<file path="config.mk">
export PLATFORM = ihp-sg13g2
export DESIGN_NAME = panel_scroll_ctrl
export DESIGN_NICKNAME = d
export VERILOG_FILES = /design/src/rtl/panel_scroll_ctrl.sv
export SDC_FILE = /design/constraint.sdc
export NUM_CORES = 1
export LEC_CHECK = 0
export BUFFER_PORTS_ARGS = -buffer_cell sg13g2_buf_2
export CORE_MARGIN = 35
export CORE_UTILIZATION = 53
export DETAILED_ROUTE_END_ITERATION = 10
export GPL_TIMING_DRIVEN = 1
export PLACE_DENSITY = 0.76
export SYNTH_ARGS = -nofsm -noshare
export SYNTH_HDL_FRONTEND = slang
export SYNTH_SLANG_ARGS = --single-unit
</file>
<file path="constraint.sdc">
create_clock -name clk -period 1.4 [get_ports clk]
set_input_delay 0.07 -clock clk [delete_from_list [all_inputs] [get_ports clk]]
set_output_delay 0.07 -clock clk [all_outputs]
set_load 0.05 [all_outputs]
</file>
<file path="src/rtl/panel_scroll_ctrl.sv">
// Scroll timing for the LED panel: drives the shared {sel1,sel0} cell-mux select and tracks the scroll offset.
// All outputs registered; a shift code lasts one clk and lands P = TICK_DIV >> speed clks after start.
module panel_scroll_ctrl #(
   parameter int TICK_DIV = 8,
   parameter int COLS     = 20,
   parameter int CNT_W    = 26
) (
   input  logic                     clk,
   input  logic                     rst,
   input  logic                     start,
   input  logic                     stop,
   input  logic                     pause,
   input  logic                     step,
   input  logic                     dir,
   input  logic                     loop,
   input  logic [1:0]               speed,
   output logic                     sel1,
   output logic                     sel0,
   output logic [$clog2(COLS)-1:0]  pos,
   output logic                     wrap,
   output logic                     busy
);
   localparam int POS_W = $clog2(COLS);
   localparam int SC_W  = $clog2(COLS + 1);
   localparam logic [CNT_W-1:0] TICK       = CNT_W'(TICK_DIV);
   localparam logic [POS_W-1:0] POS_MAX    = POS_W'(COLS - 1);
   localparam logic [SC_W-1:0]  SHOTS_LAST = SC_W'(COLS - 1);
   localparam logic [SC_W-1:0]  SHOTS_SAT  = SC_W'(COLS);

   typedef enum logic [1:0] {IDLE = 2'd0, RUN = 2'd1, PAUSE = 2'd2} state_t;

   state_t           state;
   logic [CNT_W-1:0] presc;
   logic [CNT_W-1:0] last_cnt;
   logic [SC_W-1:0]  shots;
   logic             counting;
   logic             terminal;
   logic             run_shift;
   logic             man_shift;
   logic             do_shift;
   logic             done;
   logic [POS_W-1:0] pos_next;
   logic             wrap_next;

   // The resume cycle (PAUSE + pause) already counts, so a pause/resume costs no period time.
   assign last_cnt  = (TICK >> speed) - CNT_W'(1);
   assign counting  = !stop && ((state == RUN && !pause) || (state == PAUSE && pause));
   assign terminal  = (presc >= last_cnt);
   assign run_shift = counting && terminal;
   assign man_shift = step && !stop && ((state == IDLE && !start) || (state == PAUSE && !pause));
   assign do_shift  = run_shift || man_shift;
   assign done      = run_shift && !loop && (shots >= SHOTS_LAST);

   always_comb begin
      pos_next  = pos;
      wrap_next = 1'b0;
      if (dir) begin
         if (pos == '0) begin
            pos_next  = POS_MAX;
            wrap_next = 1'b1;
         end else begin
            pos_next = pos - POS_W'(1);
         end
      end else begin
         if (pos == POS_MAX) begin
            pos_next  = '0;
            wrap_next = 1'b1;
         end else begin
            pos_next = pos + POS_W'(1);
         end
      end
   end

   always_ff @(posedge clk) begin
      if (rst) begin
         state <= IDLE;
         presc <= '0;
         shots <= '0;
         sel1  <= 1'b0;
         sel0  <= 1'b1;
         pos   <= '0;
         wrap  <= 1'b0;
         busy  <= 1'b0;
      end else begin
         // Hold code 01 by default; a shift overrides it for exactly one cycle.
         sel1 <= 1'b0;
         sel0 <= 1'b1;
         wrap <= 1'b0;
         if (do_shift) begin
            sel1 <= 1'b1;
            sel0 <= dir;
            pos  <= pos_next;
            wrap <= wrap_next;
         end

         if (stop) begin
            state <= IDLE;
            busy  <= 1'b0;
            presc <= '0;
         end else if (pause && state == RUN) begin
            state <= PAUSE;
         end else if (state == IDLE && start) begin
            state <= RUN;
            busy  <= 1'b1;
            presc <= '0;
            shots <= '0;
         end else if (pause && state == PAUSE) begin
            state <= RUN;
         end

         if (counting) begin
            if (terminal) begin
               presc <= '0;
               if (shots != SHOTS_SAT) shots <= shots + SC_W'(1);
               if (done) begin
                  state <= IDLE;
                  busy  <= 1'b0;
               end
            end else begin
               presc <= presc + CNT_W'(1);
            end
         end
      end
   end

endmodule
</file>
==> impl_metrics.env, run 1 <==
export IMPL_status="finished clean"
export IMPL_fillers=215
export IMPL_finalCritPeriodShare_pct=88.0
export IMPL_cts_root_buf="buf_2"
export IMPL_seq_area_um2=931
export IMPL_max_freq_mhz=812
export IMPL_portBuffers=18
export IMPL_rsz0062_at_grt="no"
export IMPL_crit_slowest_cell="dfrbpq_1"
export IMPL_cts_tree="built"
export IMPL_multi_input_area_mm2=0.00127
export IMPL_worstMarginPinSlew_ns=0.202
export IMPL_crit_arrival_ns=1.31
export IMPL_placed_area_mm2=0.00262
export IMPL_cts_sinks=19
export IMPL_clockBufferDepth=2
export IMPL_tap_cell_count=0
export IMPL_path_clk_slew_ns=0.06
export IMPL_maxCapViolations=0
export IMPL_core_area_mm2=0.00401
export IMPL_crit_required_ns=1.47
export IMPL_hold_start="rst"
export IMPL_antenna_found_initial=0
export IMPL_end_kind="flop"
export IMPL_setup_worst_path_start="presc[1]"
export IMPL_first_pass_iters=4
export IMPL_cp_slowest_stage_delay_ns=0.26
export IMPL_first_global_vias=1210
export IMPL_worstPathMaxFanout=7
export IMPL_die_h_um=136
export IMPL_ys_ff_latch=19
export IMPL_yosysTopAreaCell="dfrbpq_1"
export IMPL_hold_depth=3
export IMPL_drt_iter0_drc=89
export IMPL_ff2ff_path_depth=7
export IMPL_path_class="flop to flop"
export IMPL_start_util_pct=58.2
export IMPL_holdBufCountCts=0
export IMPL_syn_cell_area_mm2=0.00233
export IMPL_wirelength_um=4500
export IMPL_powerDensity_mw_per_mm2=395
export IMPL_die_x_um=136
export IMPL_r2r_slack_ns=0.17
export IMPL_areaGrowthSynthToFinish_pct=15.6
export IMPL_htreeDepth=2
export IMPL_grt_ovfl_total=0
export IMPL_ys_warn_count=1
export IMPL_via_per_inst=6.01
export IMPL_hold_violations=0
export IMPL_drv_fanout=0
export IMPL_report_final_slew_viol_count=0
export IMPL_synth_seq_area_share_pct=39.9
export IMPL_path_cells="nand2_1, a22oi_1, nand3b_1, buf_4, buf_1, or4_1, nand3_1"
export IMPL_grt_usage_pct=3.42
export IMPL_synth_compound_area_share_pct=14.5
export IMPL_grt_max_degree=9
export IMPL_drc_errors=0
export IMPL_synth_xor_area_share_pct=1.24
export IMPL_p_leak_nw=91.5
export IMPL_rr_endpoint="shots[3]"
export IMPL_layout_drive_gt1_share_pct=15.3
export IMPL_ctsResizeCount=0
export IMPL_synth_comb_area_leader="simple AND/OR/NAND/NOR gates"
export IMPL_yosys_area_share_simple_pct=36.2
export IMPL_cts_setup_buffers=0
export IMPL_num_antenna_cells=0
export IMPL_clock_latency_ns=0.19
export IMPL_die_area_mm2=0.0186
export IMPL_yosys_area_top_type_share_pct=39.9
export IMPL_synth_area_leaders="dfrbpq_1 40%, nor2_1 5.6%, o21ai_1 4.3%, nand2_1 4.0%, nand3_1 3.9%"
export IMPL_finalPower_mw=1.06
export IMPL_setup_viol=0
export IMPL_gp_congestion=0.497
export IMPL_reg2reg_from="presc[1]"
export IMPL_ant_nets=0
export IMPL_dp_hpwl_um=3590
export IMPL_syn_inst=161
export IMPL_critPathLaunchType="flop"
export IMPL_fin_tns_setup_ns=0
export IMPL_num_io_pins=19
export IMPL_ir_drop_v=0.00223
export IMPL_clock_skew_ns=0.00479
export IMPL_post_drt_wl_per_cell_um=21.5
export IMPL_vias=1256
export IMPL_nNetsFinal=220
export IMPL_numCtsBuffers=5
export IMPL_synthDistinctLibCells=36
export IMPL_fin_crit_ns=1.23
export IMPL_rows=16
export IMPL_final_cell_area_mm2=0.00270
export IMPL_relSlewSlack_pct=91.9
export IMPL_avgSynthCellArea_um2=14.5
export IMPL_fin_util_pct=67.3
export IMPL_grt_pass1_wl_um=7160
export IMPL_hp_class="primary input to flop"
export IMPL_holdPathEnd="state[1]"
export IMPL_synthMuxAreaShare_pct=2.41
[where the power goes]
part	internal (mW)	switching [mW]
Sequential	0.743	0.00924
Clock	0.0730	0.111
Combinational	0.0485	0.0801
[state kept, by name, summed over array words and instances, names as in the netlist]
register / flops
pos: 5
shots: 5
presc: 3
state: 2
busy: 1
sel0: 1
sel1: 1
wrap: 1
[worst max-delay path by stage]
stage	slack [ns]	to
2_1_floorplan	0.26	pos[4]
3_5_place_dp	0.09	shots[3]
4_1_cts	0.07	shots[3]
3_3_place_gp	0.17	shots[3]
6_report	0.17	shots[3]
5_1_grt	0.1	shots[3]
[cell usage after synthesis]
master	count
or4_1	3
buf_1	4
or3_1	1
a21o_1	2
a21oi_1	9
nor3_1	6
xnor2_1	1
nand4_1	1
or3_2	2
and2_1	3
buf_2	1
nand3_1	10
nor2b_2	1
nor2_1	18
inv_1	7
buf_8	1
a221oi_1	6
dfrbpq_1	19
or4_2	2
tiehi	1
xor2_1	1
nor2b_1	9
or2_2	1
and4_1	2
nor4_1	1
mux2_2	1
nand2b_1	9
nor4_2	1
mux2_1	2
or2_1	2
and3_1	1
buf_4	2
a22oi_1	4
o21ai_1	11
nand2_1	13
nand3b_1	3
[cell families (layout without fill, tap and decap cells)]
kind of cell	count (synthesis)	in the layout
XOR/XNOR	2	2
AND/OR/NAND/NOR	89	89
other	1	19
flip-flops	19	19
multiplexers	3	3
buffers and inverters	15	45
AO/OA/AOI/OAI	32	32
[critical path: cells and delay by family (launching register included)]
kind	cells	cell delay [ns]
AND/OR/NAND/NOR	4	0.47
buffers and inverters	2	0.23
flip-flops	1	0.26
AO/OA/AOI/OAI	1	0.15
[layer usage]
metal   GRT usage [%]  wire (um)
Metal4              0        132
Metal5              0         41
Metal3           4.85       1720
Metal2           9.32       2600
[metrics by stage]
step	std cells	setup slack, ns	hold slack, ns
global placement	201	0.173	0.278
finish	209	0.168	0.113
global route	209	0.0963	0.102
floorplan	179	0.260	0.187
CTS	207	0.0662	0.101
detailed placement	201	0.0913	0.293
[cell type report]
cell class / instances / area share [%]
inverters: 7 / 1.41
clock buffers: 5 / 1.68
tie cells: 19 / 5.11
multi-input cells: 126 / 47.0
clock inverters: 1 / 0.202
flip-flops and latches: 19 / 34.5
repair buffers: 32 / 10.1
[cell usage in the layout (no fill, tap or decap), types with 2 or more instances in the layout]
| master | count |
|---|---|
| a21oi_1 | 9 |
| or4_1 | 3 |
| a221oi_1 | 6 |
| dfrbpq_1 | 19 |
| nand2_1 | 13 |
| nor2b_1 | 9 |
| nand3_1 | 10 |
| or4_2 | 2 |
| tiehi | 19 |
| mux2_1 | 2 |
| nor3_1 | 6 |
| o21ai_1 | 11 |
| nand3b_1 | 3 |
| or2_1 | 2 |
| nor2_1 | 18 |
| and4_1 | 2 |
| and2_1 | 3 |
| inv_1 | 8 |
| a21o_1 | 2 |
| nand2b_1 | 9 |
| buf_1 | 13 |
| buf_2 | 23 |
| or3_2 | 2 |
| a22oi_1 | 4 |
Note: power is estimated with default switching activity, not from simulation.
==> run 2, diff against run 1 <==
- CORE_ASPECT_RATIO: unset -> 1.5
- CORE_UTILIZATION: 53 -> 40
- PLACE_DENSITY: 0.76 -> 0.59
==> impl_metrics.env, run 2 (same netlist as run 1, synthesis figures left out) <==
export IMPL_powerDensity_mw_per_mm2=417
export IMPL_vias=1239
export IMPL_p_switching_mw=0.212
export IMPL_cts_tree="built"
export IMPL_num_antenna_cells=0
export IMPL_cts_root_buf="buf_4"
export IMPL_final_cells=209
export IMPL_drc_errors=0
export IMPL_dp_hpwl_um=3680
export IMPL_switching_share_pct=18.6
export IMPL_num_io_pins=19
export IMPL_hp_class="primary input to flop"
export IMPL_grt_pass1_wl_um=7450
export IMPL_r2r_slack_ns=0.18
export IMPL_drt_iter0_drc=84
export IMPL_fillers=361
export IMPL_post_drt_wl_per_cell_um=21.7
export IMPL_crit_required_ns=1.43
export IMPL_antenna_found_initial=0
export IMPL_grt_max_degree=9
export IMPL_critPathLaunchType="flop"
export IMPL_cts_setup_buffers=0
export IMPL_report_final_slew_viol_count=0
export IMPL_end_kind="flop"
export IMPL_setup_viol=0
export IMPL_seq_power_share_pct=66.4
export IMPL_fin_tns_setup_ns=0
export IMPL_relSlewSlack_pct=91.5
export IMPL_rows=24
export IMPL_preCtsSetupSlack_ns=0.134
export IMPL_largestRegisters="pos (5), shots (5), presc (3)"
export IMPL_gp_congestion=0.469
export IMPL_rsz0062_at_grt="no"
export IMPL_final_cell_area_mm2=0.00273
export IMPL_numCtsBuffers=5
export IMPL_internal_power_mw=0.928
export IMPL_first_global_vias=1251
export IMPL_layout_drive_gt1_share_pct=15.8
export IMPL_finalPower_mw=1.14
export IMPL_ir_drop_v=0.00195
export IMPL_p_leak_nw=186
export IMPL_grt_usage_pct=3.04
export IMPL_clock_latency_ns=0.19
export IMPL_layout_setup_ws_ns=0.178
export IMPL_die_x_um=132
export IMPL_holdBufCountCts=0
export IMPL_die_h_um=164
export IMPL_portBuffers=18
export IMPL_ctsResizeCount=0
export IMPL_clock_skew_ns=0.00552
export IMPL_htreeDepth=2
export IMPL_fin_util_pct=48.6
export IMPL_via_per_inst=5.93
export IMPL_multi_input_area_mm2=0.00127
export IMPL_worstPathMaxFanout=7
export IMPL_status="finished clean"
export IMPL_cts_sinks=19
export IMPL_first_pass_iters=4
export IMPL_path_class="flop to flop"
export IMPL_seq_area_um2=931
export IMPL_clockBufferDepth=2
export IMPL_path_clk_slew_ns=0.04
export IMPL_worstMarginPinSlew_ns=0.213
export IMPL_max_freq_mhz=818
export IMPL_placed_area_mm2=0.00262
export IMPL_pwr_share_clk_pct=22.3
export IMPL_tap_cell_count=0
export IMPL_core_area_mm2=0.00562
export IMPL_die_area_mm2=0.0216
export IMPL_layout_common_cells="19 x dfrbpq_1, 19 x tiehi, 18 x nor2_1, 18 x buf_2, 13 x nand2_1"
export IMPL_crit_arrival_ns=1.26
export IMPL_hold_violations=0
export IMPL_grt_ovfl_total=0
export IMPL_nNetsFinal=220
export IMPL_fin_crit_ns=1.22
export IMPL_drv_fanout=0
export IMPL_finalCritPeriodShare_pct=87.3
export IMPL_wirelength_um=4540
export IMPL_dp_cells=200
export IMPL_hold_slack_ns=0.125
export IMPL_start_util_pct=41.5
export IMPL_ant_nets=0
export IMPL_pwr_share_comb_pct=11.3
export IMPL_maxCapViolations=0
export IMPL_areaGrowthSynthToFinish_pct=17.0
==> run 2: metal layers <==
| layer | wire length (um) | GRT usage (%) | share of wire (%) | vias up |
|---|---|---|---|---|
| Metal1 | - | - | - | 662 |
| Metal2 | 2820 | 8.82 | 62 | 558 |
| Metal4 | 58 | 0 | 1.3 | 0 |
| Metal5 | 0 | 0 | 0 | - |
| Metal3 | 1670 | 3.92 | 37 | 19 |
==> run 2: worst max-delay path, cell delays in order, from the launching register on <==
cell and delay, ns:
dfrbpq_1 0.23, nor2b_2 0.11, a22oi_1 0.12, nand3b_1 0.11, buf_4 0.11, buf_1 0.13, nand2_1 0.09, a221oi_1 0.17
==> run 2: worst paths after layout <==
| kind | endpoint | start | cells past startpoint |
|---|---|---|---|
| max reg2reg | pos[3] | state[0] | 7 |
| min reg2reg | busy | busy | 2 |
| max | pos[3] | state[0] | 7 |
| min | shots[4] | rst | 3 |
==> run 2: cell type report <==
type                            count  share of cell area (%)
Clock buffer                        5                    2.66
Tie cell                           19                    5.05
Inverter                            7                    1.40
Sequential cell                    19                    34.1
Clock inverter                      1                   0.199
Timing Repair Buffer               32                    10.2
Multi-Input combinational cell    126                    46.4
==> run 2: power by group through the flow <==
stage | registers [mW] | logic (mW) | clock network (mW)
final | 0.756 | 0.129 | 0.254
after global routing | 0.756 | 0.144 | 0.288
after CTS | 0.755 | 0.130 | 0.266
after detailed placement | 0.764 | 0.129 | 0
after global placement | 0.764 | 0.127 | 0
after floorplan | 0.780 | 0.0720 | 0
==> run 3, diff against run 2 <==
- ABC_AREA: unset -> 1
- CORE_ASPECT_RATIO: 1.5 -> unset
- PLACE_DENSITY: 0.59 -> 0.6
==> impl_metrics.env, run 3 <==
export IMPL_status="finished clean"
export IMPL_layout_common_cells="39 x nand2_1, 25 x nor2_1"
export IMPL_crit_required_ns=1.47
export IMPL_grt_max_degree=9
export IMPL_num_io_pins=19
export IMPL_critPathLaunchType="flop"
export IMPL_post_drt_wl_per_cell_um=19.2
export IMPL_hold_violations=0
export IMPL_ys_warn_count=1
export IMPL_areaGrowthSynthToFinish_pct=16.7
export IMPL_avgSynthCellArea_um2=13.0
export IMPL_hp_class="primary input to flop"
export IMPL_cts_root_buf="buf_4"
export IMPL_via_per_inst=5.00
export IMPL_synth_seq_area_share_pct=42.7
export IMPL_powerDensity_mw_per_mm2=452
export IMPL_r2r_slack_ns=0.29
export IMPL_dp_cells=205
export IMPL_die_x_um=144
export IMPL_syn_inst=168
export IMPL_grt_pass1_wl_um=6310
export IMPL_clockBufferDepth=2
export IMPL_num_antenna_cells=0
export IMPL_setup_viol=0
export IMPL_maxCapViolations=0
export IMPL_numCtsBuffers=5
export IMPL_synth_area_leaders="dfrbpq_1 43%, nand2_1 13%, nor2_1 8.3%, nand3_1 5.8%, a21oi_1 5.0%"
export IMPL_report_final_slew_viol_count=0
export IMPL_largestRegisters="pos (5), shots (5), presc (3)"
export IMPL_drt_iter0_drc=39
export IMPL_holdPathEnd="state[1]"
export IMPL_clock_skew_ns=0.00395
export IMPL_synth_flop_cell="dfrbpq_1"
export IMPL_start_util_pct=43.6
export IMPL_fin_util_pct=50.9
export IMPL_tap_cell_count=0
export IMPL_rows=18
export IMPL_hold_slack_ns=0.0503
export IMPL_worstMarginPinSlew_ns=0.177
export IMPL_rsz0062_at_grt="no"
export IMPL_synthDistinctLibCells=23
export IMPL_path_class="flop to flop"
export IMPL_clock_latency_ns=0.19
export IMPL_setup_worst_path_start="state[1]"
export IMPL_reg2reg_from="state[1]"
export IMPL_ir_drop_v=0.00300
export IMPL_ant_nets=0
export IMPL_dr_wl_metal3_um=1530
export IMPL_layout_commonest_cell="nand2_1"
export IMPL_yosysTopAreaCell="dfrbpq_1"
export IMPL_hold_depth=2
export IMPL_die_h_um=144
export IMPL_drc_errors=0
export IMPL_fin_tns_setup_ns=0
export IMPL_yosys_top_cells_count="39 x nand2_1, 25 x nor2_1, 19 x dfrbpq_1, 18 x inv_1, 14 x nand3_1"
export IMPL_first_pass_iters=4
export IMPL_ys_ff_latch=19
export IMPL_grt_ovfl_total=0
export IMPL_die_area_mm2=0.0207
export IMPL_first_global_vias=1067
export IMPL_grt_usage_pct=2.81
export IMPL_yosysMostFrequentCell="nand2_1"
export IMPL_gp_congestion=0.492
export IMPL_yosys_area_top_type_share_pct=42.7
export IMPL_core_area_mm2=0.00500
export IMPL_ctsResizeCount=0
export IMPL_worstPathMaxFanout=8
export IMPL_wirelength_um=4050
export IMPL_syn_cell_area_mm2=0.00218
export IMPL_dr_wl_metal4_um=49
export IMPL_end_kind="flop"
export IMPL_dp_hpwl_um=3340
export IMPL_holdBufCountCts=0
export IMPL_fin_crit_ns=1.11
export IMPL_routed_top_layer="Metal4"
export IMPL_hold_start="pause"
export IMPL_rr_endpoint="busy"
export IMPL_antenna_found_initial=0
export IMPL_cts_tree="built"
export IMPL_relSlewSlack_pct=92.9
export IMPL_vias=1056
export IMPL_cts_setup_buffers=0
export IMPL_drv_fanout=0
export IMPL_cts_sinks=19
export IMPL_path_clk_slew_ns=0.04
export IMPL_nNetsFinal=222
export IMPL_p_leak_nw=159
export IMPL_final_cells=211
export IMPL_ff2ff_path_depth=8
export IMPL_portBuffers=18
export IMPL_max_freq_mhz=900
export IMPL_wl_metal2_um=2460
export IMPL_crit_arrival_ns=1.19
export IMPL_finalCritPeriodShare_pct=79.4
export IMPL_htreeDepth=2
export IMPL_layout_drive_gt1_share_pct=17.1
## run 3: critical path: stages (launching register included)
cell	delay (ns)
dfrbpq_1	0.22
inv_4	0.04
o21ai_1	0.15
nand2_2	0.08
nor2_2	0.07
nand2_2	0.09
buf_2	0.16
nor4_2	0.13
nor2b_1	0.05
## run 3: layout make-up
class | count | area [um2]
flip-flops and latches | 19 | 931
fillers | 313 | 2450
multi-input cells | 123 | 1050
clock buffers | 5 | 72.6
clock inverters | 1 | 5.44
tie cells | 19 | 138
inverters | 23 | 156
repair buffers | 21 | 187
## run 3: routing by layer
layer | vias to the layer above | global-route usage, %
Metal5 | - | 0
Metal4 | 0 | 0
Metal3 | 12 | 4.22
Metal2 | 435 | 7.35
Metal1 | 609 | -
## run 3: report_power, final
part,internal [mW],switching [mW]
combinational,0.0457,0.0901
clock,0.133,0.121
sequential,0.750,0.0106
## run 3: logic make-up after synthesis
family / after synthesis / share of synthesized area (%)
xor gates and xnor gates: 5 / 3.33
AOI/OAI and AO/OA: 16 / 6.66
and+or+nand+nor: 102 / 38.4
other: 1 / 0.333
buffers and inverters: 25 / 8.58
DFF: 19 / 42.7
## run 3: worst max path at each step
stage | to | slack [ns] | cells after the start
5_1_grt | busy | 0.21 | 8
3_3_place_gp | busy | 0.36 | 8
6_report | busy | 0.29 | 8
4_1_cts | busy | 0.28 | 8
2_1_floorplan | pos[4] | 0.35 | 9
3_5_place_dp | busy | 0.30 | 8
## run 3: per-stage QoR
step	setup slack, ns	total power [mW]	area (um2)
CTS	0.283	1.16	2540
detailed placement	0.300	0.905	2470
global route	0.206	1.20	2540
finish	0.289	1.15	2540
floorplan	0.346	0.864	2310
global placement	0.362	0.901	2470
